--- src/rtl/uart_rx.sv ---
// uart_rx: 8N1 LSB-first serial receiver; define UART_RX_MAJORITY_EN for 2-of-3 majority sampling (BAUD_DIVIDER >= 8)
module uart_rx #(
   parameter int BAUD_DIVIDER = 104
) (
   input  logic       clk,
   input  logic       rst_n,
   input  logic       Rx,
   output logic [7:0] O_DATA,
   output logic       NrD,
   output logic       RiP,
   output logic       FrE
);
   localparam int TW = $clog2(BAUD_DIVIDER);
   localparam logic [TW-1:0] HALF = TW'(BAUD_DIVIDER / 2 - 1);
   localparam logic [TW-1:0] FULL = TW'(BAUD_DIVIDER - 1);
   typedef enum logic [2:0] {IDLE, START, DATA, STOP, BRK} state_t;
   state_t state, state_nx;
   logic s1, rx_s, rx_d, fall, tick, smp, stop_ok;
   logic [TW-1:0] timer;
   logic [2:0] cnt;
   logic [7:0] shreg;
   assign fall = rx_d & ~rx_s;
`ifdef UART_RX_MAJORITY_EN
   logic m0, m1, pend;
   always_ff @(posedge clk or negedge rst_n)
      if (!rst_n) begin
         m0 <= 1'b1;
         m1 <= 1'b1;
         pend <= 1'b0;
      end else begin
         if (timer == TW'(1)) m0 <= rx_s;
         if (timer == '0) m1 <= rx_s;
         pend <= timer == '0 && state inside {START, DATA, STOP};
      end
   assign tick = pend;
   assign smp = (m0 & m1) | (m0 & rx_s) | (m1 & rx_s);
`else
   assign tick = timer == '0 && state inside {START, DATA, STOP};
   assign smp = rx_s;
`endif
   assign stop_ok = state == STOP && tick && smp;
   always_ff @(posedge clk or negedge rst_n)
      if (!rst_n) state <= IDLE;
      else state <= state_nx;
   always_comb begin
      state_nx = state;
      RiP = state != IDLE;
      case (state)
         IDLE:  state_nx = fall ? START : IDLE;
         START: state_nx = tick ? (smp ? IDLE : DATA) : START;
         DATA:  state_nx = (tick && cnt == 3'd7) ? STOP : DATA;
         STOP:  state_nx = tick ? (smp ? IDLE : BRK) : STOP;
         BRK:   state_nx = rx_s ? IDLE : BRK;
         default: state_nx = IDLE;
      endcase
   end
   always_ff @(posedge clk or negedge rst_n)
      if (!rst_n) begin
         s1 <= 1'b1;
         rx_s <= 1'b1;
         rx_d <= 1'b1;
         timer <= '0;
         cnt <= '0;
         shreg <= '0;
         O_DATA <= '0;
         NrD <= 1'b0;
         FrE <= 1'b0;
      end else begin
         s1 <= Rx;
         rx_s <= s1;
         rx_d <= rx_s;
         timer <= (state == IDLE && fall) ? HALF : (timer == '0) ? FULL : timer - TW'(1);
         cnt <= (state == START) ? 3'd0 : (state == DATA && tick) ? cnt + 3'd1 : cnt;
         shreg <= (state == DATA && tick) ? {smp, shreg[7:1]} : shreg;
         if (stop_ok) O_DATA <= shreg;
         NrD <= stop_ok;
         FrE <= state == STOP && tick && !smp;
      end
endmodule

--- config.mk ---
export PLATFORM = ihp-sg13g2
export DESIGN_NAME = uart_rx
export DESIGN_NICKNAME = d
export VERILOG_FILES = /design/src/rtl/uart_rx.sv
export SDC_FILE = /design/constraint.sdc
export NUM_CORES = 1
export LEC_CHECK = 0
export BUFFER_PORTS_ARGS = -buffer_cell sg13g2_buf_2
export CAP_MARGIN = 40
export CORE_MARGIN = 24
export CORE_UTILIZATION = 40
export CTS_BUF_LIST = sg13g2_buf_16
export DETAILED_ROUTE_END_ITERATION = 12
export GPL_ROUTABILITY_DRIVEN = 0
export HOLD_SLACK_MARGIN = 0.03
export PLACE_DENSITY = 0.69
export REMOVE_ABC_BUFFERS = 1
export SYNTH_ARGS = -nofsm -noshare
export SYNTH_HDL_FRONTEND = slang
export SYNTH_SLANG_ARGS = --single-unit
export TNS_END_PERCENT = 10
--- constraint.sdc ---
create_clock -name clk -period 1.1 [get_ports clk]
set_input_delay 0.11 -clock clk [delete_from_list [all_inputs] [get_ports clk]]
set_output_delay 0.11 -clock clk [all_outputs]
set_load 0.01 [all_outputs]
=== After elaboration in Yosys (flattened, before gate mapping) ===
Cells that the tools add are included.

* Bits in registers: 34
* Bits in latches: 0
* Bits in writable memories: 0
* ROM bits: 0
* Input bits: 3
* Word-level logic and storage cells: 43
* Memories: 0

* Add/sub/neg operators: 2
* Multipliers: 0
* Div/mod/pow operators: 0
* Order comparisons: 0
* Equal/unequal tests: 5
* Shifts and indexed selects: 0
* Muxes and demuxes: 11
* Bitwise gates (word level): 2
* Reductions and logical operators: 13

{| class="wikitable"
|+ Operator list
! cell !! number
|-
| 3-bit case mux with 5 select lines || 1
|-
| 7-bit two-way mux || 2
|-
| 3-bit two-way mux || 4
|-
| 1-bit logical AND || 7
|-
| 7-bit zero test || 1
|-
| 7-bit by 1-bit subtractor with 7-bit output, second input constant || 1
|-
| 3-bit by 2-bit equality test with 1-bit output, second input constant || 2
|-
| 3-bit equality test, second input constant || 2
|-
| 3-bit nonzero test || 2
|-
| 2-bit two-way mux || 2
|-
| 3-bit by 1-bit adder with 3-bit output, second input constant || 1
|-
| 3-bit by 1-bit equality test with 1-bit output, second input constant || 1
|-
| 3-bit zero test || 1
|-
| 1-bit two-way mux || 2
|-
| 2-bit nonzero test || 1
|-
| 1-bit bitwise AND || 1
|-
| 1-bit zero test || 1
|-
| 1-bit inverter || 1
|}

=== Logic depth before layout (Yosys ltp) ===
* Depth in word-level cells: 6
* Depth in mapped cells: 5

=== Least setup slack after synthesis ===
OpenSTA, ideal clock, no wires.

* Path type: register to register
* Start: register timer[0]
* End: register O_DATA[0]
* Library setup time: 0.122 ns
* Arrival time: 0.970 ns
* Required time: 0.978 ns
* Setup slack: 0.008 ns
* Stages on the path, launching flop included: 6
* Clock period less this slack: 1.092 ns
* Path through: dfrbpq_1 nor4_2 nand2_2 nor3_2 buf_4 mux2_1

* Cells in the longest elaborated chain, start to end: 4

{| class="wikitable"
|+ RTL lines
! what !! RTL line !! source
|-
| start: declaration || 19 || <nowiki>logic [TW-1:0] timer;</nowiki>
|-
| start signal: assignment || 72 || <nowiki>timer <= (state == IDLE && fall) ? HALF : (timer == '0) ? FULL : timer - TW'(1);</nowiki>
|-
| 7-bit zero test || 38 || <nowiki>assign tick = timer == '0 && state inside {START, DATA, STOP};</nowiki>
|-
| 1-bit logical AND || 38 ||
|-
| 1-bit logical AND (2 in series) || 41 || <nowiki>assign stop_ok = state == STOP && tick && smp;</nowiki>
|-
| net stop_ok || 18 || <nowiki>logic s1, rx_s, rx_d, fall, tick, smp, stop_ok;</nowiki>
|-
| end signal: assignment || 75 || <nowiki>if (stop_ok) O_DATA <= shreg;</nowiki>
|-
| end: declaration || 8 || <nowiki>output logic [7:0] O_DATA,</nowiki>
|}

The timed path passes the listed nets, and every way through them passes these cells.
A chain may end at the register's enable or synchronous reset.

=== Worst setup path in the final report ===
* Start: register timer[2]
* End: register O_DATA[7]

* Cells in the longest elaborated chain, start to end: 4

{| class="wikitable"
|+ RTL lines
! what !! RTL line
|-
| 7-bit zero test || 38
|-
| 1-bit logical AND || 38
|-
| 1-bit logical AND (2 in series) || 41
|}

No other way between the ends.

==> reports/metrics.yaml <==
yosys:
  synth_area_leaders: "dfrbpq_1, mux2_1, o21ai_1"
  synth_top_area_frac: 0.654
  synth_largest_area_cell: "dfrbpq_1"
  yosysWarnings: 1
  ys_ff_latch: 34
  ys_seq_area_frac: 0.654
  avgSynthCellArea_um2: 22.9
  synth.distinct_cells: 23
  synth_cells: 111
  synth_area_mm2: 0.00255
sta:
  fin_crit_ns: 1.05
  final.period_utilization: 0.959
  worstMarginPinSlew_ns: 0.225
  relSlewSlack: 0.910
  drv_fanout: 0
  clock_skew_ns: 0.00216
  fin_hold_ws_ns: 0.0621
  max_freq_ghz: 0.948
  slew_viol_final: 0
  hold_viol: 0
  grt_setup_unrepaired: "true"
  setup_viol: 0
cts:
  numCtsBuffers: 9
  clk_latency_ns: 0.16
  cts_tree: "built"
  hold_buffers: 0
  root_buffer: "buf_16"
  clockBufferDepth: 2
  clk_pin_slew_worst_paths_ns: 0.02
  htree_levels: 3
  cts_sinks: 34
floorplan:
  initial_core_util: 0.423
  die_area_mm2: 0.0163
  rows: 20
  taps: 0
  die_w_um: 128
  die_h_um: 128
  boundaryPins: 14
  coreArea_mm2: 0.00602
worst_setup_path:
  arrival_ns: 1.09
  cp_max_fo: 6
  cp_slowest_stage_delay_ns: 0.20
  cp.depth: 6
  cp.required_ns: 1.14
  cp_num_buf_inv: 2
  cp_slowest_cell: "dfrbpq_1"
  end_kind: "flop"
  critical-path-top-delay-family: "simple AND/OR/NAND/NOR gates"
  cp_cell_sequence: "nor4_2 > buf_2 > nand2_2 > nor3_2 > buf_4 > mux2_1"
  worst-setup-path-type: "reg2reg"
  r2r_cells: 6
  critPathLaunchType: "flop"
grt:
  grt.overflow.total: 0
  grt_usage: 0.0354
  antenna_found_initial: 0
  grt_max_degree: 9
  grt_pass1_wl_um: 6390
  grt_pass1_vias: 988
layout:
  area_growth_pct: 27.3
  final_common_cell: "dfrbpq_1"
  antenna_cells: 0
  nets: 154
  final_cell_mix: "dfrbpq_1, mux2_1, buf_2, buf_1, inv_1"
  drive_above_1_share: 0.213
routing:
  num_vias: 946
  route.antenna.remaining_nets: 0
  dr.pass1.iters: 4
  post_drt_wl_per_cell_um: 24.9
  dr.first_iter.drc_count: 34
  drc: 0
  routed_wl_um: 3860
  vias_per_cell: 6.10
power:
  finalPower_mw: 4.00
  vdd_drop_max_mv: 7.10
  power_density_mw_per_mm2: 1230
  leakage_nw: 196
min_path:
  hold_class: "in2reg"
  hold_depth: 2
run_status:
  status: "finished clean"
job:
  drv_cap: 0
placement:
  port_buffers: 13
  post-dp-hpwl_um: 2680
-- power by group --
part           switching [mW]  total [mW]  internal, mW
sequential             0.0892        1.97          1.88
combinational           0.209       0.385         0.176
clock                   0.441        1.64          1.20
total                   0.739        4.00          3.26
-- layer usage --
layer / global-route usage / vias up / wire [um]
Metal1: - / 499 / -
Metal2: 0.0947 / 439 / 2240
Metal3: 0.0522 / 8 / 1590
Metal4: 0 / 0 / 28
Metal5: 0 / - / 0
-- logic make-up (layout without fill, tap and decap cells) --
group / count (synthesis) / in the layout / synth area share
buffers and inverters: 8 / 52 / 0.0242
AO/OA/AOI/OAI: 13 / 13 / 0.0463
AND/OR/NAND/NOR: 36 / 36 / 0.140
multiplexers: 15 / 15 / 0.107
XOR/XNOR: 5 / 5 / 0.0285
flip-flops: 34 / 34 / 0.654
-- layout make-up --
type	instances	area, um2
Inverter	6	32.7
Fill cell	325	2780
Clock inverter	6	32.7
Timing Repair Buffer	31	272
Clock buffer	9	408
Multi-Input combinational cell	69	831
Sequential cell	34	1670
-- synth_stat cells, drive strengths merged --
master,number
nand2b,1
dfrbpq,34
nor3,6
mux2,15
and2,3
xnor2,4
or4,1
nor4,1
or2,1
o21ai,8
buf,2
xor2,1
nor2,4
or3,2
and3,1
nor2b,3
inv,6
a21oi,5
nand4,2
nand3,3
nand2,8
-- timing repair --
action / in CTS / in global routing
pin swaps: 2 / 2
setup buffers: 1 / 1
endpoints found under the setup margin: 17 / 19
gates resized for setup: 1 / 1
hold endpoints to repair: 0 / 0
-- state kept, by name (all words and copies together) (netlist names) --
signal  cells
O_DATA      8
shreg       8
timer       7
cnt         3
state       3
FrE         1
NrD         1
rx_d        1
rx_s        1
s1          1
-- per-stage QoR --
| step | TNS (ns) | instance area [um2] | setup WS [ns] | utilization | cells |
|---|---|---|---|---|---|
| finish | 0 | 3240 | 0.0454 | 0.538 | 155 |
| floorplan | -3.89 | 2520 | -0.357 | - | 109 |
| detailed placement | -0.00494 | 2770 | -0.00276 | 0.461 | 138 |
| global placement | 0 | 2770 | 0.0267 | 0.461 | 138 |
| global route | -0.0601 | 3240 | -0.0179 | 0.538 | 155 |
| CTS | 0 | 3230 | 0.0000289 | 0.536 | 154 |
-- final timing paths --
kind / startpoint / to / slack (ns)
max: timer[2] / O_DATA[7] / 0.05
min: Rx / s1 / 0.06
max reg2reg: timer[2] / O_DATA[7] / 0.05
min reg2reg: s1 / rx_s / 0.19
max in group asynchronous: rst_n / timer[1] / 0.62
min in group asynchronous: rst_n / state[0] / 0.19
No activity file was read; power rests on OpenSTA's default activity.
